The PDK used here is ASAP7 with modified .lib files: the timing, capacitance and power values were changed, while the .lef, .gds and wire RC files are unchanged. All results below are for the modified .lib, and differ from what the original PDK gives.

===== src/rtl/arb_burst_mux.sv =====
// Four-client burst multiplexer in front of an external round-robin arbiter.
// The granted client's beats go through one output register; the grant is released on a natural or forced burst end.
module arb_burst_mux #(
    parameter int DATA_W    = 32,
    parameter int MAX_BEATS = 16
) (
    input  logic                clock,
    input  logic                aresetn,
    input  logic [3:0]          s_valid,
    input  logic [4*DATA_W-1:0] s_data,
    input  logic [3:0]          s_last,
    output logic [3:0]          s_ready,
    output logic [3:0]          request,
    input  logic [3:0]          grant,
    output logic [3:0]          done,
    output logic                m_valid,
    output logic [DATA_W-1:0]   m_data,
    output logic                m_last,
    input  logic                m_ready,
    output logic                err
);

    typedef enum logic [1:0] {IDLE, XFER, RELEASE} state_t;

    localparam logic [8:0] LAST_CNT = 9'(MAX_BEATS - 1);

    state_t            state_q, state_d;
    logic [1:0]        owner_q, owner_d;
    logic [8:0]        cnt_q, cnt_d;
    logic [3:0]        gap_q, gap_d;
    logic              m_valid_q, m_valid_d;
    logic              m_last_q, m_last_d;
    logic              err_q, err_d;
    logic [DATA_W-1:0] m_data_q, m_data_d;

    logic [3:0]        owner_oh;
    logic [1:0]        grant_idx;
    logic              owner_granted;
    logic              out_free;
    logic [DATA_W-1:0] owner_data;

    assign owner_oh      = 4'b0001 << owner_q;
    assign owner_granted = |(grant & owner_oh);
    assign out_free      = m_ready || !m_valid_q;
    assign owner_data    = s_data[owner_q*DATA_W +: DATA_W];

    always_comb begin
        grant_idx = 2'd0;
        for (int i = 0; i < 4; i++) begin
            if (grant[i]) grant_idx = 2'(i);
        end
    end

    // The released client is kept off the arbiter for the release cycle and the one after it.
    always_comb begin
        request = '0;
        if (aresetn) begin
            request = s_valid & ~gap_q & ((state_q == RELEASE) ? ~owner_oh : 4'b1111);
        end
    end

    always_comb begin
        state_d   = state_q;
        owner_d   = owner_q;
        cnt_d     = cnt_q;
        gap_d     = 4'b0000;
        m_valid_d = m_valid_q;
        m_data_d  = m_data_q;
        m_last_d  = m_last_q;
        err_d     = err_q;
        s_ready   = 4'b0000;
        done      = 4'b0000;

        if (m_valid_q && m_ready) begin
            m_valid_d = 1'b0;
            m_last_d  = 1'b0;
        end

        case (state_q)
            IDLE: begin
                if (grant != 4'b0000) begin
                    if ($onehot(grant) && |(grant & request)) begin
                        state_d = XFER;
                        owner_d = grant_idx;
                        cnt_d   = 9'd0;
                    end else begin
                        err_d = 1'b1;
                    end
                end
            end
            XFER: begin
                // Losing the grant mid-burst abandons the burst; the registered beat still drains.
                if (!owner_granted) begin
                    err_d   = 1'b1;
                    state_d = IDLE;
                end else begin
                    s_ready = out_free ? owner_oh : 4'b0000;
                    if (out_free && s_valid[owner_q]) begin
                        m_valid_d = 1'b1;
                        m_data_d  = owner_data;
                        m_last_d  = s_last[owner_q] || (cnt_q == LAST_CNT);
                        cnt_d     = cnt_q + 9'd1;
                        if (m_last_d) state_d = RELEASE;
                    end
                end
            end
            RELEASE: begin
                done    = owner_oh;
                gap_d   = owner_oh;
                state_d = IDLE;
            end
            default: state_d = IDLE;
        endcase
    end

    always_ff @(posedge clock or negedge aresetn) begin
        if (!aresetn) begin
            state_q   <= IDLE;
            owner_q   <= 2'd0;
            cnt_q     <= 9'd0;
            gap_q     <= 4'b0000;
            m_valid_q <= 1'b0;
            m_data_q  <= '0;
            m_last_q  <= 1'b0;
            err_q     <= 1'b0;
        end else begin
            state_q   <= state_d;
            owner_q   <= owner_d;
            cnt_q     <= cnt_d;
            gap_q     <= gap_d;
            m_valid_q <= m_valid_d;
            m_data_q  <= m_data_d;
            m_last_q  <= m_last_d;
            err_q     <= err_d;
        end
    end

    assign m_valid = m_valid_q;
    assign m_data  = m_data_q;
    assign m_last  = m_last_q;
    assign err     = err_q;

endmodule


===== config.mk =====
export PLATFORM = asap7
export DESIGN_NAME = arb_burst_mux
export DESIGN_NICKNAME = d
export VERILOG_FILES = /design/src/rtl/arb_burst_mux.sv
export SDC_FILE = /design/constraint.sdc
export NUM_CORES = 1
export LEC_CHECK = 0
export BUFFER_PORTS_ARGS = -buffer_cell BUFx2_ASAP7_75t_R
export CAP_MARGIN = 20
export CORE_ASPECT_RATIO = 1.1
export CORE_MARGIN = 3
export CORE_UTILIZATION = 50
export CORNER = WC
export DETAILED_ROUTE_END_ITERATION = 10
export GPL_ROUTABILITY_DRIVEN = 0
export HOLD_SLACK_MARGIN = 5.0
export PLACE_DENSITY = 0.83
export SLEW_MARGIN = 20
export SYNTH_ARGS = -nofsm -noshare
export SYNTH_HDL_FRONTEND = slang
export SYNTH_SLANG_ARGS = --single-unit
export WC_NLDM_LIB_FILES = /design/modified/asap7sc7p5t_AO_RVT_SS_nldm_211120.lib /design/modified/asap7sc7p5t_INVBUF_RVT_SS_nldm_220122.lib /design/modified/asap7sc7p5t_OA_RVT_SS_nldm_211120.lib /design/modified/asap7sc7p5t_SIMPLE_RVT_SS_nldm_211120.lib /design/modified/asap7sc7p5t_SEQ_RVT_SS_nldm_220123.lib

===== constraint.sdc =====
# times in ps, capacitances in fF
create_clock -name clock -period 770 [get_ports clock]
set_input_delay 115.5 -clock clock [delete_from_list [all_inputs] [get_ports clock]]
set_output_delay 115.5 -clock clock [all_outputs]
set_load 3 [all_outputs]

===== asap7_excerpts/config.mk =====
# Excerpt of asap7/config.mk
# A value set with ?= is a default, which the design's own settings replace.
export DONT_USE_CELLS          = *x1p*_ASAP7* *xp*_ASAP7*
export DONT_USE_CELLS          += SDF* ICG*
export IO_PLACER_H             ?= M4
export IO_PLACER_V             ?= M5
export PLACE_DENSITY ?= 0.60
export MIN_ROUTING_LAYER       ?= M2
export MIN_CLK_ROUTING_LAYER   ?= M4
export MAX_ROUTING_LAYER       ?= M7

===== asap7_excerpts/tech.lef =====
# Excerpt of asap7/lef/asap7_tech_1x_201209.lef
LAYER M1
  TYPE ROUTING ;
  DIRECTION VERTICAL ;
  PITCH 0.036 ;
  WIDTH 0.018 ;
END M1
LAYER M2
  TYPE ROUTING ;
  DIRECTION HORIZONTAL ;
  WIDTH 0.018 ;
  PITCH 0.045 0.036 ;
END M2
LAYER M3
  TYPE ROUTING ;
  DIRECTION VERTICAL ;
  PITCH 0.036 ;
  WIDTH 0.018 ;
END M3
LAYER M4
  TYPE ROUTING ;
  DIRECTION HORIZONTAL ;
  PITCH 0.048 ;
  WIDTH 0.024 ;
END M4
LAYER M5
  TYPE ROUTING ;
  DIRECTION VERTICAL ;
  PITCH 0.048 ;
  WIDTH 0.024 ;
END M5
LAYER M6
  TYPE ROUTING ;
  DIRECTION HORIZONTAL ;
  PITCH 0.064 ;
  WIDTH 0.032 ;
END M6
LAYER M7
  TYPE ROUTING ;
  DIRECTION VERTICAL ;
  PITCH 0.064 ;
  WIDTH 0.032 ;
  TYPE ROUTING ;
  DIRECTION VERTICAL ;
END M7
# Excerpt of asap7/lef/asap7sc7p5t_28_R_1x_220121a.lef
SITE asap7sc7p5t
  CLASS CORE ;
  SIZE 0.054 BY 0.270 ;
END asap7sc7p5t

===== asap7_excerpts/setRC.tcl =====
# Excerpt of asap7/setRC.tcl
# Resistance in kohm and capacitance in fF, per um of wire. Final timing uses extracted values instead.
set_layer_rc -layer M2 -resistance 4.62311E-02 -capacitance 1.84542E-01
set_layer_rc -layer M3 -resistance 3.63251E-02 -capacitance 1.53955E-01
set_layer_rc -layer M4 -resistance 2.03083E-02 -capacitance 1.89434E-01
set_layer_rc -layer M5 -resistance 1.93005E-02 -capacitance 1.71593E-01
set_layer_rc -layer M6 -resistance 1.18619E-02 -capacitance 1.76146E-01
set_layer_rc -layer M7 -resistance 1.25311E-02 -capacitance 1.47030E-01
set_wire_rc -signal -resistance 3.23151E-02 -capacitance 1.73323E-01
set_wire_rc -clock -resistance 5.13971E-02 -capacitance 1.44549E-01

===== asap7_excerpts/modified/cells.lib =====
/* Modified .lib (not the original ASAP7 values) */
/* Excerpt of the modified library that the flow read. It holds, for a selection of cell families,
   the type with the most instances after synthesis of the first run. Some cells of the worst setup
   path after layout of the first run are included. Delay tables are given for some arcs of that
   path, cut to the rows and columns near its slews and loads. Where several tables fit an arc's
   edges, the slowest sets its delay; tables that set no delay on this path are left out. Further
   tables are examples, with their first few index points only. Units and nominal conditions, the
   same in each file, are given once. Everything else is left out. */
/* /design/modified/asap7sc7p5t_AO_RVT_SS_nldm_211120.lib (modified) */
library (asap7sc7p5t_AO_RVT_SS_nldm_211120) {
  delay_model : table_lookup;
  capacitive_load_unit (1,ff);
  leakage_power_unit : "1pW";
  time_unit : "1ps";
  voltage_unit : "1V";
  input_threshold_pct_fall : 50;
  input_threshold_pct_rise : 50;
  nom_voltage : 0.63;
  output_threshold_pct_fall : 50;
  output_threshold_pct_rise : 50;
  slew_lower_threshold_pct_fall : 10;
  slew_lower_threshold_pct_rise : 10;
  slew_upper_threshold_pct_fall : 90;
  slew_upper_threshold_pct_rise : 90;
  lu_table_template (delay_template_7x7_x1) {
    variable_1 : input_net_transition;
    variable_2 : total_output_net_capacitance;
  }
  power_lut_template (power_template_7x7_x1) {
    variable_1 : input_transition_time;
    variable_2 : total_output_net_capacitance;
  }
  cell (AO21x1_ASAP7_75t_R) {
    area : 0.08748;
    leakage_power () {
      value : 1451.97;
    }
    pin (Y) {
      direction : output;
      function : "(A1 * A2) + (B)";
      max_capacitance : 46.08;
      timing () {
        related_pin : "A1";
        timing_sense : positive_unate;
        timing_type : combinational;
        cell_rise (delay_template_7x7_x1) {
          index_1 ("5, 10, 20");
          index_2 ("0.72, 1.44, 2.88");
          values ( \
            "24.0398, 29.1553, 38.5801", \
            "25.27, 30.3885, 39.8119", \
            "27.6493, 32.7345, 42.161" \
          );
        }
      }
      internal_power () {
        related_pin : "B";
        when : "(!A1 * !A2)";
        rise_power (power_template_7x7_x1) {
          index_1 ("5, 10");
          index_2 ("0.72, 1.44");
          values ( \
            "0.0470634, 0.0486073", \
            "0.0457001, 0.0473038" \
          );
        }
      }
    }
    pin (A1) {
      direction : input;
      capacitance : 0.679148;
      rise_capacitance : 0.679148;
      fall_capacitance : 0.669319;
    }
    pin (A2) {
      direction : input;
      capacitance : 0.697293;
      rise_capacitance : 0.696978;
      fall_capacitance : 0.697293;
    }
    pin (B) {
      direction : input;
      capacitance : 0.698466;
      rise_capacitance : 0.69345;
      fall_capacitance : 0.698466;
    }
  }
}
/* /design/modified/asap7sc7p5t_INVBUF_RVT_SS_nldm_220122.lib (modified) */
library (asap7sc7p5t_INVBUF_RVT_SS_nldm_211120) {
  lu_table_template (delay_template_7x7_x1) {
    variable_1 : input_net_transition;
    variable_2 : total_output_net_capacitance;
  }
  cell (BUFx2_ASAP7_75t_R) {
    area : 0.0729;
    leakage_power () {
      value : 1904.76;
    }
    pin (Y) {
      direction : output;
      function : "A";
      max_capacitance : 92.16;
      timing () {
        related_pin : "A";
        timing_sense : positive_unate;
        timing_type : combinational;
        cell_rise (delay_template_7x7_x1) {
          index_1 ("20, 40, 80");
          index_2 ("1.44, 2.88, 5.76");
          values ( \
            "31.3918, 36.9289, 47.0819", \
            "38.5371, 44.0957, 54.2581", \
            "49.2382, 54.9533, 65.2489" \
          );
        }
      }
    }
    pin (A) {
      direction : input;
      capacitance : 0.602735;
      rise_capacitance : 0.602735;
      fall_capacitance : 0.602586;
    }
  }
  cell (INVx1_ASAP7_75t_R) {
    area : 0.04374;
    leakage_power () {
      value : 1110.24;
    }
    pin (Y) {
      direction : output;
      function : "!A";
      max_capacitance : 46.08;
      timing () {
        related_pin : "A";
        timing_sense : negative_unate;
        timing_type : combinational;
        cell_rise (delay_template_7x7_x1) {
          index_1 ("20, 40, 80, 160");
          index_2 ("2.88, 5.76");
          values ( \
            "37.2308, 60.5833", \
            "46.8704, 70.2904", \
            "63.4035, 89.5839", \
            "85.4895, 122.2" \
          );
        }
      }
    }
    pin (A) {
      direction : input;
      capacitance : 0.677156;
      rise_capacitance : 0.677156;
      fall_capacitance : 0.676391;
    }
  }
}
/* /design/modified/asap7sc7p5t_OA_RVT_SS_nldm_211120.lib (modified) */
library (asap7sc7p5t_OA_RVT_SS_nldm_211120) {
  lu_table_template (delay_template_7x7_x1) {
    variable_1 : input_net_transition;
    variable_2 : total_output_net_capacitance;
  }
  cell (OA211x2_ASAP7_75t_R) {
    area : 0.11664;
    leakage_power () {
      value : 2199.83;
    }
    pin (Y) {
      direction : output;
      function : "(A1 * B * C) + (A2 * B * C)";
      max_capacitance : 92.16;
      timing () {
        related_pin : "B";
        timing_sense : positive_unate;
        timing_type : combinational;
        when : "(A1 * A2 * C)";
        cell_fall (delay_template_7x7_x1) {
          index_1 ("40, 80, 160");
          index_2 ("1.44, 2.88, 5.76");
          values ( \
            "72.3474, 79.3121, 90.304", \
            "89.3729, 96.1536, 107.088", \
            "118.21, 125.671, 137.024" \
          );
        }
      }
    }
    pin (A1) {
      direction : input;
      capacitance : 0.447993;
      rise_capacitance : 0.445553;
      fall_capacitance : 0.447993;
    }
    pin (A2) {
      direction : input;
      capacitance : 0.476589;
      rise_capacitance : 0.476589;
      fall_capacitance : 0.476143;
    }
    pin (B) {
      direction : input;
      capacitance : 0.361293;
      rise_capacitance : 0.361293;
      fall_capacitance : 0.356336;
    }
    pin (C) {
      direction : input;
      capacitance : 0.371404;
      rise_capacitance : 0.371404;
      fall_capacitance : 0.364586;
    }
  }
}
/* /design/modified/asap7sc7p5t_SIMPLE_RVT_SS_nldm_211120.lib (modified) */
library (asap7sc7p5t_SIMPLE_RVT_SS_nldm_211120) {
  lu_table_template (delay_template_7x7_x1) {
    variable_1 : input_net_transition;
    variable_2 : total_output_net_capacitance;
  }
  power_lut_template (power_template_7x7_x1) {
    variable_1 : input_transition_time;
    variable_2 : total_output_net_capacitance;
  }
  cell (AND2x2_ASAP7_75t_R) {
    area : 0.08748;
    leakage_power () {
      value : 4042.64;
    }
    pin (Y) {
      direction : output;
      function : "(A * B)";
      max_capacitance : 92.16;
      internal_power () {
        related_pin : "B";
        rise_power (power_template_7x7_x1) {
          index_1 ("5, 10");
          index_2 ("1.44, 2.88");
          values ( \
            "0.108301, 0.11302", \
            "0.106977, 0.111383" \
          );
        }
      }
    }
    pin (A) {
      direction : input;
      capacitance : 0.483296;
      rise_capacitance : 0.483296;
      fall_capacitance : 0.472126;
    }
    pin (B) {
      direction : input;
      capacitance : 0.529619;
      rise_capacitance : 0.529079;
      fall_capacitance : 0.529619;
    }
  }
  cell (AND4x1_ASAP7_75t_R) {
    area : 0.10206;
    pin (Y) {
      direction : output;
      function : "(A * B * C * D)";
      max_capacitance : 46.08;
      timing () {
        related_pin : "C";
        timing_sense : positive_unate;
        timing_type : combinational;
        cell_rise (delay_template_7x7_x1) {
          index_1 ("40, 80");
          index_2 ("0.72, 1.44");
          values ( \
            "34.8993, 39.4381", \
            "39.6066, 44.2715" \
          );
        }
      }
    }
    pin (A) {
      direction : input;
      capacitance : 0.597306;
      rise_capacitance : 0.596595;
      fall_capacitance : 0.597306;
    }
    pin (B) {
      direction : input;
      capacitance : 0.551816;
      rise_capacitance : 0.551816;
      fall_capacitance : 0.542303;
    }
    pin (C) {
      direction : input;
      capacitance : 0.547894;
      rise_capacitance : 0.547894;
      fall_capacitance : 0.536725;
    }
    pin (D) {
      direction : input;
      capacitance : 0.568599;
      rise_capacitance : 0.568599;
      fall_capacitance : 0.555986;
    }
  }
  cell (NAND2x1_ASAP7_75t_R) {
    area : 0.08748;
    leakage_power () {
      value : 989.303;
    }
    pin (Y) {
      direction : output;
      function : "(!A) + (!B)";
      max_capacitance : 46.08;
      timing () {
        related_pin : "A";
        timing_sense : negative_unate;
        timing_type : combinational;
        cell_fall (delay_template_7x7_x1) {
          index_1 ("80, 160, 320");
          index_2 ("0.72, 1.44");
          values ( \
            "30.5567, 37.6571", \
            "37.819, 47.9951", \
            "44.1191, 58.9518" \
          );
        }
      }
    }
    pin (A) {
      direction : input;
      capacitance : 1.32261;
      rise_capacitance : 1.32261;
      fall_capacitance : 1.27616;
    }
    pin (B) {
      direction : input;
      capacitance : 1.32195;
      rise_capacitance : 1.32182;
      fall_capacitance : 1.32195;
    }
  }
  cell (NOR2x1_ASAP7_75t_R) {
    area : 0.08748;
    leakage_power () {
      value : 2082.9;
    }
    pin (Y) {
      direction : output;
      function : "(!A * !B)";
      max_capacitance : 46.08;
      timing () {
        related_pin : "A";
        timing_sense : negative_unate;
        timing_type : combinational;
        cell_rise (delay_template_7x7_x1) {
          index_1 ("5, 10, 20");
          index_2 ("0.72, 1.44, 2.88");
          values ( \
            "10.8769, 14.5039, 21.6789", \
            "12.1499, 15.8039, 23.0084", \
            "14.3537, 18.035, 25.2833" \
          );
        }
      }
    }
    pin (A) {
      direction : input;
      capacitance : 1.10004;
      rise_capacitance : 1.06832;
      fall_capacitance : 1.10004;
    }
    pin (B) {
      direction : input;
      capacitance : 1.11812;
      rise_capacitance : 1.11812;
      fall_capacitance : 1.1161;
    }
  }
  cell (OR2x2_ASAP7_75t_R) {
    area : 0.08748;
    leakage_power () {
      value : 3187.26;
    }
    pin (Y) {
      direction : output;
      function : "(A) + (B)";
      max_capacitance : 92.16;
    }
    pin (A) {
      direction : input;
      capacitance : 0.633866;
      rise_capacitance : 0.622622;
      fall_capacitance : 0.633866;
    }
    pin (B) {
      direction : input;
      capacitance : 0.65234;
      rise_capacitance : 0.65234;
      fall_capacitance : 0.650992;
    }
  }
  cell (OR4x1_ASAP7_75t_R) {
    area : 0.10206;
    pin (Y) {
      direction : output;
      function : "(A) + (B) + (C) + (D)";
      max_capacitance : 46.08;
      timing () {
        related_pin : "C";
        timing_sense : positive_unate;
        timing_type : combinational;
        cell_fall (delay_template_7x7_x1) {
          index_1 ("10, 20, 40");
          index_2 ("1.44, 2.88, 5.76");
          values ( \
            "47.3594, 54.9308, 67.4734", \
            "48.7557, 56.3296, 68.8702", \
            "51.3449, 58.9277, 71.4567" \
          );
        }
      }
    }
    pin (A) {
      direction : input;
      capacitance : 0.742344;
      rise_capacitance : 0.742344;
      fall_capacitance : 0.738568;
    }
    pin (B) {
      direction : input;
      capacitance : 0.683239;
      rise_capacitance : 0.674665;
      fall_capacitance : 0.683239;
    }
    pin (C) {
      direction : input;
      capacitance : 0.677843;
      rise_capacitance : 0.667249;
      fall_capacitance : 0.677843;
    }
    pin (D) {
      direction : input;
      capacitance : 0.703428;
      rise_capacitance : 0.69049;
      fall_capacitance : 0.703428;
    }
  }
  cell (TIEHIx1_ASAP7_75t_R) {
    area : 0.04374;
    leakage_power () {
      value : 1.57993;
    }
    pin (H) {
      direction : output;
      function : "1";
    }
  }
  cell (XOR2x2_ASAP7_75t_R) {
    area : 0.16038;
    leakage_power () {
      value : 3982.75;
    }
    pin (Y) {
      direction : output;
      function : "(A * !B) + (!A * B)";
      max_capacitance : 92.16;
      timing () {
        related_pin : "A";
        timing_sense : positive_unate;
        timing_type : combinational;
        when : "!B";
        cell_rise (delay_template_7x7_x1) {
          index_1 ("5, 10, 20");
          index_2 ("1.44, 2.88");
          values ( \
            "34.3404, 40.6877", \
            "35.8546, 42.1883", \
            "38.4631, 44.7966" \
          );
        }
      }
    }
    pin (A) {
      direction : input;
      capacitance : 0.915035;
      rise_capacitance : 0.846188;
      fall_capacitance : 0.915035;
    }
    pin (B) {
      direction : input;
      capacitance : 0.973248;
      rise_capacitance : 0.973248;
      fall_capacitance : 0.964604;
    }
  }
}
/* /design/modified/asap7sc7p5t_SEQ_RVT_SS_nldm_220123.lib (modified) */
library (asap7sc7p5t_SEQ_RVT_SS_nldm_220123) {
  lu_table_template (delay_template_7x7) {
    variable_1 : input_net_transition;
    variable_2 : total_output_net_capacitance;
  }
  power_lut_template (passive_power_template_7x1) {
    variable_1 : input_transition_time;
  }
  cell (DFFASRHQNx1_ASAP7_75t_R) {
    area : 0.37908;
    leakage_power () {
      value : 6206.8;
    }
    pin (QN) {
      direction : output;
      function : "IQN";
      max_capacitance : 46.08;
      timing () {
        related_pin : "CLK";
        timing_sense : non_unate;
        timing_type : rising_edge;
        cell_rise (delay_template_7x7) {
          index_1 ("20, 40, 80");
          index_2 ("11.52, 23.04, 46.08");
          values ( \
            "158.8, 230.822, 374.24", \
            "165.579, 237.685, 380.673", \
            "176.144, 248.236, 391.372" \
          );
        }
      }
    }
    pin (CLK) {
      direction : input;
      capacitance : 0.572856;
      rise_capacitance : 0.572856;
      fall_capacitance : 0.572083;
      internal_power () {
        when : "(!D * !RESETN * !SETN * !QN)";
        rise_power (passive_power_template_7x1) {
          index_1 ("5, 10");
          values ( \
            "0.212268, 0.210696" \
          );
        }
      }
    }
    pin (D) {
      direction : input;
      capacitance : 0.696711;
      rise_capacitance : 0.696711;
      fall_capacitance : 0.688635;
    }
    pin (RESETN) {
      direction : input;
      capacitance : 0.929313;
      rise_capacitance : 0.929313;
      fall_capacitance : 0.925407;
    }
    pin (SETN) {
      direction : input;
      capacitance : 1.35486;
      rise_capacitance : 1.35486;
      fall_capacitance : 1.35419;
    }
    ff (IQN,IQNN) {
      clear : "!SETN";
      clocked_on : "CLK";
      next_state : "!D";
      preset : "!RESETN";
    }
  }
}

# results with the modified .lib
# Word level (Yosys, flattened, before mapping)
# Cells that the tools add are included.
# classes
n_addsub	4
order_cmp	1
eq_ne	12
shift	2
muxes	36
bitwise	6
n_reduce_logical	16
# op_table
cell	n
$shiftx A128 B8 Y32	1
$mux W9	4
$mux W4	6
$pmux W9 S2	1
$and A4 B4 Y4	4
$mux W1	14
$mux W2	7
$ne A2 B2 Y1 const B	6
$add A9 B1 Y9 const B	1
$eq A9 B4 Y1 const B	1
$not A4 Y4	2
$reduce_and A4 Y1	2
$reduce_or A4 Y1	2
$ne A3 B3 Y1 const B	2
$reduce_and A3 Y1	2
$reduce_and A5 Y1	1
$add A1 B1 Y2	2
$bmux W1 S2	2
$pmux W2 S2	1
$reduce_bool A4 Y1	1
$shl A1 B2 Y4 const A	1
$add A2 B2 Y3	1
$eq A3 B1 Y1 const B	1
$logic_and A1 B1 Y1	3
other kinds (8)	9
# word_totals
regBits	52
input_bits	143
out_inout_bits	47
elab_cells	85

# Logic depth before layout (Yosys ltp)
# Gate-level depths: netlist of the first run.
# depth
ltp_word	11
mapped_depth	10
ltp_nobuf	6

# Worst setup path after synthesis of the first run
# No wires, ideal clock.
# synth_timing
path_type	input to output
from	input port grant[2]
to	output port s_ready[0]
arrival_ps	385.3
required_ps	654.5
setup_slack_ps	269.2
path_stages	6
path_buffers	1
cell_sequence	BUFx3 -> NAND2x1 -> OA211x2 -> OR4x1 -> INVx1 -> AND4x1
# synth_via
elab_chain_cells	4
# synth_rtl
item	line_no	source
from (decl)	14	input logic [3:0] grant,
$and A4 B4 Y4	43	assign owner_granted = |(grant & owner_oh);
$reduce_or A4 Y1	43	
$mux W4	93	if (!owner_granted) begin
$mux W4	79	case (state_q)
to (decl)	12	output logic [3:0] s_ready,
# No other way between the ends.

# Final worst setup path of the first run
# layout_timing
from	register owner_q[0]
to	output port s_ready[2]
# layout_via
elab_chain_cells	5
word_cells_on_any_way	6
classes_between	1 x shift; 3 x mux; 1 x bitwise; 1 x reduce/logical
# layout_rtl
item	line_no	source
from (decl)	28	logic [1:0] owner_q, owner_d;
from (signal assigned)	128	owner_q <= owner_d;
$shl A1 B2 Y4 (*)	42	assign owner_oh = 4'b0001 << owner_q;
$and A4 B4 Y4	43	
$reduce_or A4 Y1	43	
$mux W4 (*)	93	
$mux W4 (*)	79	
# Mark *: on every way between the ends. The rest lies on a longest branch, timed or not.

# Cells and area after synthesis of the first run, for the excerpt's cell types
# synth_cell_usage
cell	n	total_area_um2
AO21x1	87	7.611
AND2x2	75	6.561
INVx1	56	2.449
DFFASRHQNx1	52	19.712
OA211x2	38	4.432
OR2x2	37	3.237
BUFx2	24	1.750
OR4x1	7	0.714
NOR2x1	7	0.612
AND4x1	6	0.612
NAND2x1	6	0.525
XOR2x2	1	0.160
TIEHIx1	1	0.044
types not in the excerpt (18)	75	8.398
total	472	56.818

# Cell delays on the worst setup path of the routed design of the first run
# Extracted parasitics: loads include the wires, and delays are computed at the effective capacitance, not at the whole load.
# layout_launch
path_type	register to output
launch_clk_at_ps	93.7
# layout_path_arcs
cell	pins	edge_in_out	wire_delay_in_ps	input_transition_ps	output_load_fF	arc_delay_ps	out_arrival_ps
DFFASRHQNx1	CLK -> QN	rise -> rise	0.0	52.5	15.53	192.7	286.4
NAND2x1	A -> Y	rise -> fall	3.0	238.4	0.50	37.1	326.5
OA211x2	B -> Y	fall -> fall	0.1	48.2	1.42	75.7	402.3
OR4x1	C -> Y	fall -> fall	0.1	29.5	4.81	65.7	468.2
INVx1	A -> Y	fall -> rise	0.3	50.3	2.91	51.3	519.8
AND4x1	C -> Y	rise -> rise	0.3	67.2	1.02	40.0	560.1
BUFx2	A -> Y	rise -> rise	0.2	22.4	3.53	39.7	600.0
# layout_path_end
arrival_ps	600.7
required_ps	654.5
setup_slack_ps	53.8

# results with the modified .lib
==> run metrics, run 1 <==
vias per cell 6.705; CTS buffer count 5; Largest stage delay, worst path 193 ps; post-placement worst setup slack 134.2 ps; Slew headroom 23.40%; CP top delay family flip-flops; ys async rst share 100.0%; Syn-to-layout area delta 29.77%; CTS tree done; ANT nets after route 0; PwrDens 4753 nW/µm²; Core ar. 109.1 µm²; post-CTS resize count 0; Mapped Avg Cell Area 0.1204 µm²; clk sinks 52; commonest cells in the netlist AO21x1 (87), AND2x2 (75), INVx1 (56); worst r2r path cells 7; Max FO, Critical Path 16; DR iter-0 viols 203; worst path bufs/invs 2; Final Worst Setup Slack 53.75 ps; Die ar. 277.7 µm²; clock latency at the later pin of the worst-skew pair 94 ps; crit path time final 716.2 ps; DP Area 72.73 µm²; top-level I/O count 190; Worst R2R Start owner_q[1]$_DFFE_PN0P_; ys flop type DFFASRHQNx1; startpoint types register; cts hold-fix bufs 0; Synth area leader DFFASRHQNx1; Setup Skew 7.560 ps; setup bufs post-CTS 0; Pwr Total 0.3505 mW; vias in the first global route 4,978; final WL 1806 µm; first-pass GRT wire length 2696 µm; Least-Margin Pin Slew 245.1 ps; Final HPWL DP 1528 µm; CTS root buf BUFx4; Worst Hold Class in -> async; status finished clean; f_max 1396 MHz; largest net degree at the start of global routing 69; RSZ-0062 raised after global routing false; CP max-delay cell DFFASRHQNx1; Lkg Pwr 1063 nW; Hold Violations, Final 0; Initial DRT Pass Iterations 4; most common cell in the netlist AO21x1; Chip Width 16.16 µm; Seq cells post-synth 52; WL/cell 2.333 µm; Critical Path RT 655 ps; IO Port Bufs 189; H-tree depth 2; Synth Cell Area 56.82 µm²; final non-filler cell area 73.73 µm²; post-synthesis sequential area ratio 34.69%; largest cells by area after synthesis DFFASRHQNx1 (35%), AO21x1 (13%), AND2x2 (12%); # rows 40; Yosys top cell area share 34.69%; synth warn 1; Nets 836; Antenna Cells 0; Initial Util 52.10%; Crit Path Category reg -> out; clock tree buffer depth 2; crit path cell chain NAND2x1, OA211x2, OR4x1, INVx1, AND4x1, BUFx2; # DRC 0; Max VDD drop 3432 µV; Final Setup Violations 0; fin. max-slew vios 0; remaining global-route overflow 0; die height 17.18 µm; FF-to-FF End m_data[0]$_DFFE_PN0P_; Layout Utilization 67.61%; CP Capture Type output port; Tot GR Track Use 7.582%; setup TNS 0 ps; share of cells above drive strength 1 56.63%; Arr. time, crit path 601 ps; synth unique cells 31; DR vias 5,190; Synth Instances 472; clock-pin transition on the worst setup and hold timing paths 53 ps; Final period util 93.02%; max_cap viols 0; r2r setup slk 132 ps
## cell families (layout without fill, tap and decap cells)
| family | Yosys count | count (layout) | synth area share (%) |
|---|---|---|---|
| buffers and inverters | 93 | 264 | 9.905 |
| flip-flops | 52 | 52 | 34.69 |
| other | 1 | 52 | 0.07698 |
| AO/OA/AOI/OAI | 169 | 169 | 30.64 |
| AND/OR/NAND/NOR | 156 | 156 | 24.40 |
| XOR/XNOR | 1 | 1 | 0.2823 |
## sequential cells by signal, indices dropped and copies added (netlist names)
register / cells
m_data: 32
cnt_q: 9
gap_q: 4
owner_q: 2
state_q: 2
err: 1
m_last: 1
m_valid: 1
## worst reg2reg max path, stage delays in order, from the launching register on
cell	delay [ps]
DFFASRHQNx1	150
INVx2	42
BUFx2	99
AND2x2	48
AOI22x1	32
OR2x2	69
BUFx2	110
AO21x2	62
## where the power goes
group	internal [mW]	total, mW	switching, mW
Combinational	0.0897	0.218	0.128
Sequential	0.0816	0.0967	0.0149
Clock	0.0113	0.0354	0.0241
Total	0.183	0.350	0.167
## placed cells by master (no fill, tap or decap), types with 6 or more instances in the layout
master       netlist  layout
DFFASRHQNx1       52      52
AND2x2            75      75
AND3x1            11      11
OR2x2             37      37
NAND2x1            6       6
BUFx2             24     195
NOR2x1             7       7
AO21x2            20      20
AND4x1             6       6
INVx1             56      55
OR4x1              7       7
OA211x2           38      38
TIEHIx1            1      52
OR3x1              6       6
AO21x1            87      87
## through the flow
| stage | cells | hold WS [ps] |
|---|---|---|
| finish | 774 | 35.55 |
| global route | 774 | 38.55 |
| CTS | 772 | 42.06 |
| detailed placement | 764 | 85.26 |
| global placement | 764 | 83.79 |
| floorplan | 523 | 80.11 |
## final cells by class
class,count,area [µm²]
clock buffer,6,0.5832
clock inverter,2,0.1604
fill,629,35.33
inverter,58,2.624
multi-input combinational,326,31.43
sequential,52,19.71
tap,80,2.333
tie,52,2.274
timing repair buffer,198,14.61
## worst max path at each step
stage / start / end / slack [ps] / depth (start not counted)
6_report: owner_q[0]$_DFFE_PN0P_ / s_ready[2] / 54 / 6
5_1_grt: owner_q[0]$_DFFE_PN0P_ / s_ready[2] / 38 / 6
4_1_cts: owner_q[0]$_DFFE_PN0P_ / s_ready[2] / 59 / 6
3_5_place_dp: owner_q[1]$_DFFE_PN0P_ / m_data[9]$_DFFE_PN0P_ / 134 / 7
3_3_place_gp: owner_q[1]$_DFFE_PN0P_ / m_data[8]$_DFFE_PN0P_ / 147 / 7
2_1_floorplan: grant[2] / s_ready[0] / 269 / 6
## routing by layer
metal / wire length, µm / track usage [%] / up-vias / part of all wire (%)
M1: - / - / 1989 / -
M3: 720 / 12.78 / 460 / 40
M2: 472 / 12.50 / 2623 / 26
M6: 0 / 0 / 0 / 0
M7: 0 / 0 / - / 0
M4: 449 / 8.788 / 118 / 25
M5: 164 / 4.052 / 0 / 9.1
Note: power is estimated with default switching activity, not from simulation.
==> run 2, diff against run 1 <==
- clock period: 770 -> 841 ps (I/O delays scaled with it)
# results with the modified .lib
==> run 2 against run 1 <==
Clock power rose by 19%. Flip-flop and latch count unchanged. Via count is 1.3% lower. Sequential share of layout area is 0.20 points lower. Sequential power is 8.6% lower. Die area stayed put. Combinational power shrank 7%. First-iteration DRC count is 7.9% lower. Routed wire length shrank 0.78%. Setup slack improved by 56 ps. Utilization up 0.52 points. Register-to-register slack gained 60 ps. Largest cell class unchanged. Largest power group unchanged. Highest routed layer unchanged.
==> run metrics, run 2 (synthesized netlist as in run 1, its figures left out) <==
Tot GR Track Use 7.521% (-0.062 points); DP Area 72.65 µm² (-0.10%); Chip Width 16.16 µm (unchanged); H-tree depth 2 (unchanged); Die ar. 277.7 µm² (unchanged); max FFs per register 32 (unchanged); top-level I/O count 190 (unchanged); CP Capture Type output port; Syn-to-layout area delta 30.77%; Final Setup Violations 0 (unchanged); CTS tree done; max_cap viols 0 (unchanged); Final Worst Setup Slack 110.1 ps (+56.31 ps); vias per cell 6.613 (-1.4%); non-filler cells, final 775 (+0.13%); M4 wire length 474 µm (+5.6%); die height 17.18 µm (unchanged); PwrDens 4480 nW/µm² (-5.7%); Final period util 86.91%; Max FO, Critical Path 15 (-1); Initial Util 52.10% (unchanged); clock latency at the later pin of the worst-skew pair 95 ps (about the same); status finished clean; setup TNS 0 ps (unchanged); startpoint types register; Antenna Cells 0 (unchanged); Hold Violations, Final 0 (unchanged); post-placement worst setup slack 194.3 ps (+60.10 ps); IO Port Bufs 189 (unchanged); crit path time final 730.9 ps; post-CTS resize count 0 (unchanged); remaining global-route overflow 0 (unchanged); Initial DRT Pass Iterations 4 (unchanged); cts hold-fix bufs 0 (unchanged); M3 routed WL 712 µm (-1.1%); Max VDD drop 2399 µV (-30%); share of cells above drive strength 1 56.69% (+0.062 points); first-pass GRT wire length 2670 µm (-0.96%); largest net degree at the start of global routing 68 (-1.4%); Worst Hold Class in -> async; wire length on M2 444 µm (-5.9%); final WL 1792 µm (-0.78%); clk sinks 52 (unchanged); Critical Path RT 715 ps (+60 ps); f_max 1368 MHz; # rows 40 (unchanged); ANT nets after route 0 (unchanged); Setup Skew 8.093 ps (+0.5322 ps); Nets 837 (+0.12%); DR vias 5,125 (-1.3%); most frequent cells in the layout BUFx2 (194), AO21x1 (87), AND2x2 (75), INVx1 (55); CTS root buf BUFx4; Arr. time, crit path 605 ps (+4 ps); DR iter-0 viols 187 (-7.9%); # DRC 0 (unchanged); WL/cell 2.312 µm (-0.90%); final hold slack 59.23 ps (+23.68 ps); clock tree buffer depth 2 (unchanged); final non-filler cell area 74.30 µm² (+0.77%); fin. max-slew vios 0 (unchanged); Lkg Pwr 1076 nW (+1.2%); post-placement cell count 763 (-0.13%); vias in the first global route 4,972 (-0.12%); clock-pin transition on the worst setup and hold timing paths 53 ps (about the same); Slew headroom 23.19% (-0.21 points); Crit Path Category reg -> out; commonest non-fill, non-tap cell in the layout BUFx2; CTS buffer count 5 (unchanged); RSZ-0062 raised after global routing false; Core ar. 109.1 µm² (unchanged); setup bufs post-CTS 0 (unchanged); Final HPWL DP 1516 µm (-0.76%); Least-Margin Pin Slew 245.8 ps (+0.6815 ps)
## run 2: cell types whose count changed in the layout (fill, tap and decap cells not counted)
cell / delta
BUFx24: +1
INVx3: -1
INVx5: +1
INVx4: -1
BUFx6f: +1
BUFx4f: +1
BUFx2: -1
## run 2: cell type report
class,count,area [µm²]
Fill cell,628,34.76
Multi-Input combinational cell,326,31.43
Sequential cell,52,19.71
Timing Repair Buffer,199,14.80
Inverter,58,2.624
Tap cell,80,2.333
Tie cell,52,2.274
Clock buffer,7,1.021
Clock inverter,1,0.1021
## run 2: worst max-delay path: stages, from the launching register on
cell and delay (ps):
DFFASRHQNx1 193, NAND2x1 39, OA211x2 77, OR4x1 68, INVx1 52, AND4x1 38, BUFx2 39
## run 2: metrics by stage
| stage | util (%) | power, mW |
|---|---|---|
| 2_1_floorplan | - | 0.2496 |
| 3_3_place_gp | 66.62 | 0.2880 |
| 3_5_place_dp | 66.62 | 0.2909 |
| 4_1_cts | 67.65 | 0.3324 |
| 5_1_grt | 68.13 | 0.3474 |
| 6_report | 68.13 | 0.3329 |
## run 2: per-layer routing
layer | up-vias | track usage, % | share of wire, %
M1 | 1991 | - | -
M4 | 96 | 9.404 | 26
M2 | 2579 | 11.87 | 25
M5 | 0 | 4.136 | 8.9
M7 | - | 0 | 0
M3 | 459 | 12.53 | 40
M6 | 0 | 0 | 0
## run 2: worst paths after layout
kind	start	to	slack, ps	depth (start not counted)
worst min register to register	err$_DFFE_PN0P_	err$_DFFE_PN0P_	85	1
worst min-delay path	aresetn	gap_q[2]$_DFF_PN0_	59	1
min in group clock	m_ready	m_last$_DFF_PN0_	71	3
worst max-delay path	owner_q[0]$_DFFE_PN0P_	s_ready[2]	110	6
worst max register to register	owner_q[1]$_DFFE_PN0P_	cnt_q[1]$_DFFE_PN0P_	193	7
max in group asynchronous	aresetn	owner_q[1]$_DFFE_PN0P_	585	2
## run 2: where the power goes
group          leakage, nW  internal, mW  switching (mW)
clock                 22.1        0.0198          0.0224
sequential             172        0.0747          0.0135
combinational          881        0.0836           0.118
==> run 3, diff against run 2 <==
- CELL_PAD_IN_SITES_DETAIL_PLACEMENT: not set -> 1
- CELL_PAD_IN_SITES_GLOBAL_PLACEMENT: not set -> 1
- CORE_UTILIZATION: 50 -> 40
- PLACE_DENSITY: 0.83 -> not set
- PLACE_DENSITY_LB_ADDON: not set -> 0.1
# results with the modified .lib
==> run 3 against run 2 <==
Hold slack worse by 9.2 ps. Utilization is 14 points lower. Maximum frequency is 6.5% higher. First-iteration DRC count is 29% lower. Sequential power is 2.4% lower. Critical path depth is 1 higher. Via count is 0.70% lower. Largest cell class unchanged.
==> run metrics, run 3 (synthesized netlist as in run 1, its figures left out) <==
share of cells above drive strength 1 57.00% (+0.31 points); clock latency at the later pin of the worst-skew pair 94 ps (about the same); clock-pin transition on the worst setup and hold timing paths 50 ps (-3 ps); ANT nets after route 0 (unchanged); Antenna Cells 0 (unchanged); setup TNS 0 ps (unchanged); worst r2r path cells 7 (unchanged); Max VDD drop 2189 µV (-8.8%); Hold Violations, Final 0 (unchanged); cts hold-fix bufs 0 (unchanged); commonest non-fill, non-tap cell in the layout BUFx2; max_cap viols 0 (unchanged); Lkg Pwr 1083 nW (+0.65%); post-CTS resize count 0 (unchanged); Chip Width 17.36 µm (+7.4%); DP Area 73.38 µm² (+1.0%); CTS tree done; Slew headroom 28.28% (+5.1 points); DR iter-0 viols 132 (-29%); largest net degree at the start of global routing 48 (-29%); Worst Hold Class in -> async; Max FO, Critical Path 9 (-6); Initial DRT Pass Iterations 4 (unchanged); Critical Path RT 715 ps (about the same); Setup Skew 7.421 ps (-0.6716 ps); Initial Util 41.44% (-11 points); DR vias 5,089 (-0.70%); Tot GR Track Use 7.003% (-0.52 points); setup bufs post-CTS 0 (unchanged); Final Setup Violations 0 (unchanged); Final period util 81.58% (-5.3 points); non-filler cells, final 790 (+1.9%); Syn-to-layout area delta 31.69%; # rows 45 (+13%); IO Port Bufs 189 (unchanged); Arr. time, crit path 560 ps (-45 ps); f_max 1458 MHz (+6.5%); Least-Margin Pin Slew 229.5 ps (-16.32 ps); first-pass GRT wire length 2846 µm (+6.6%); most frequent cells in the layout BUFx2 (196), AO21x1 (87), AND2x2 (75), INVx1 (55); H-tree depth 2 (unchanged); # DRC 0 (unchanged); clock tree buffer depth 2 (unchanged); clk sinks 52 (unchanged); CP top delay family buffers and inverters; CTS root buf BUFx4; Crit Path Category reg -> out; WL/cell 2.433 µm (+5.2%); crit path time final 686.1 ps (-44.87 ps); Die ar. 321.2 µm² (+16%); final WL 1922 µm (+7.3%); status finished clean; Final HPWL DP 1634 µm (+7.8%); die height 18.50 µm (+7.7%); critical path depth in cells 7 (+1); max FFs per register 32 (unchanged); Largest stage delay, worst path 123 ps (-71 ps); CP max-delay cell DFFASRHQNx1; final non-filler cell area 74.82 µm² (+0.71%); top-level I/O count 190 (unchanged); fin. max-slew vios 0 (unchanged); CTS buffer count 5 (unchanged); CP Capture Type output port; crit path cell chain BUFx4f, NAND2x1, OA211x2, OR4x1, INVx1, AND4x1, BUFx2; remaining global-route overflow 0 (unchanged); post-placement cell count 777 (+1.8%); worst path bufs/invs 3 (+1); PwrDens 4368 nW/µm² (-2.5%); Nets 843 (+0.72%); startpoint types register; vias per cell 6.442 (-2.6%); Core ar. 137.1 µm² (+26%); RSZ-0062 raised after global routing false; vias in the first global route 5,244 (+5.5%)
## run 3: layout make-up
class	instances	area [µm²]
Inverter	58	2.624
Fill cell	1086	62.30
Timing Repair Buffer	205	15.50
Tie cell	52	2.274
Sequential cell	52	19.71
Clock buffer	6	0.5832
Multi-Input combinational cell	326	31.43
Clock inverter	1	0.07290
Tap cell	90	2.624
## run 3: final timing paths
path	slack, ps	startpoint	end
min in group clock	76	m_ready	m_last$_DFF_PN0_
min	50	aresetn	m_data[31]$_DFFE_PN0P_
max	155	owner_q[0]$_DFFE_PN0P_	s_ready[2]
min reg2reg	84	err$_DFFE_PN0P_	err$_DFFE_PN0P_
max in group asynchronous	586	aresetn	cnt_q[8]$_DFFE_PN0P_
max reg2reg	181	owner_q[1]$_DFFE_PN0P_	cnt_q[7]$_DFFE_PN0P_
## run 3: metrics by stage
stage	total power, mW	hold slack [ps]	worst slack [ps]	utilization [%]
floorplan	0.2496	80.11	318.9	-
global placement	0.2908	84.47	196.8	53.22
detailed placement	0.2945	85.66	184.9	53.51
CTS	0.3250	53.48	109.6	53.99
global route	0.3435	52.69	135.7	54.57
finish	0.3268	50.02	154.9	54.57
## run 3: where the power goes
| group | switching, mW | internal, mW |
|---|---|---|
| sequential | 0.0114 | 0.0747 |
| combinational | 0.122 | 0.0871 |
| clock | 0.0209 | 0.0100 |
| total | 0.154 | 0.172 |
## run 3: worst reg2reg max path: cells and delay by family (launching register included)
family                 cells  stage delay, ps
and+or+nand+nor            2             155
buffers and inverters      2             139
DFF                        1             153
AOI/OAI and AO/OA          3             188
## run 3: per-layer routing
layer / up-vias / routed length, µm / global-route usage (%)
M7: - / 0 / 0
M6: 0 / 0 / 0
M5: 0 / 237 / 5.203
M4: 128 / 314 / 5.918
M3: 301 / 838 / 13.22
M2: 2658 / 532 / 10.50
M1: 2002 / - / -
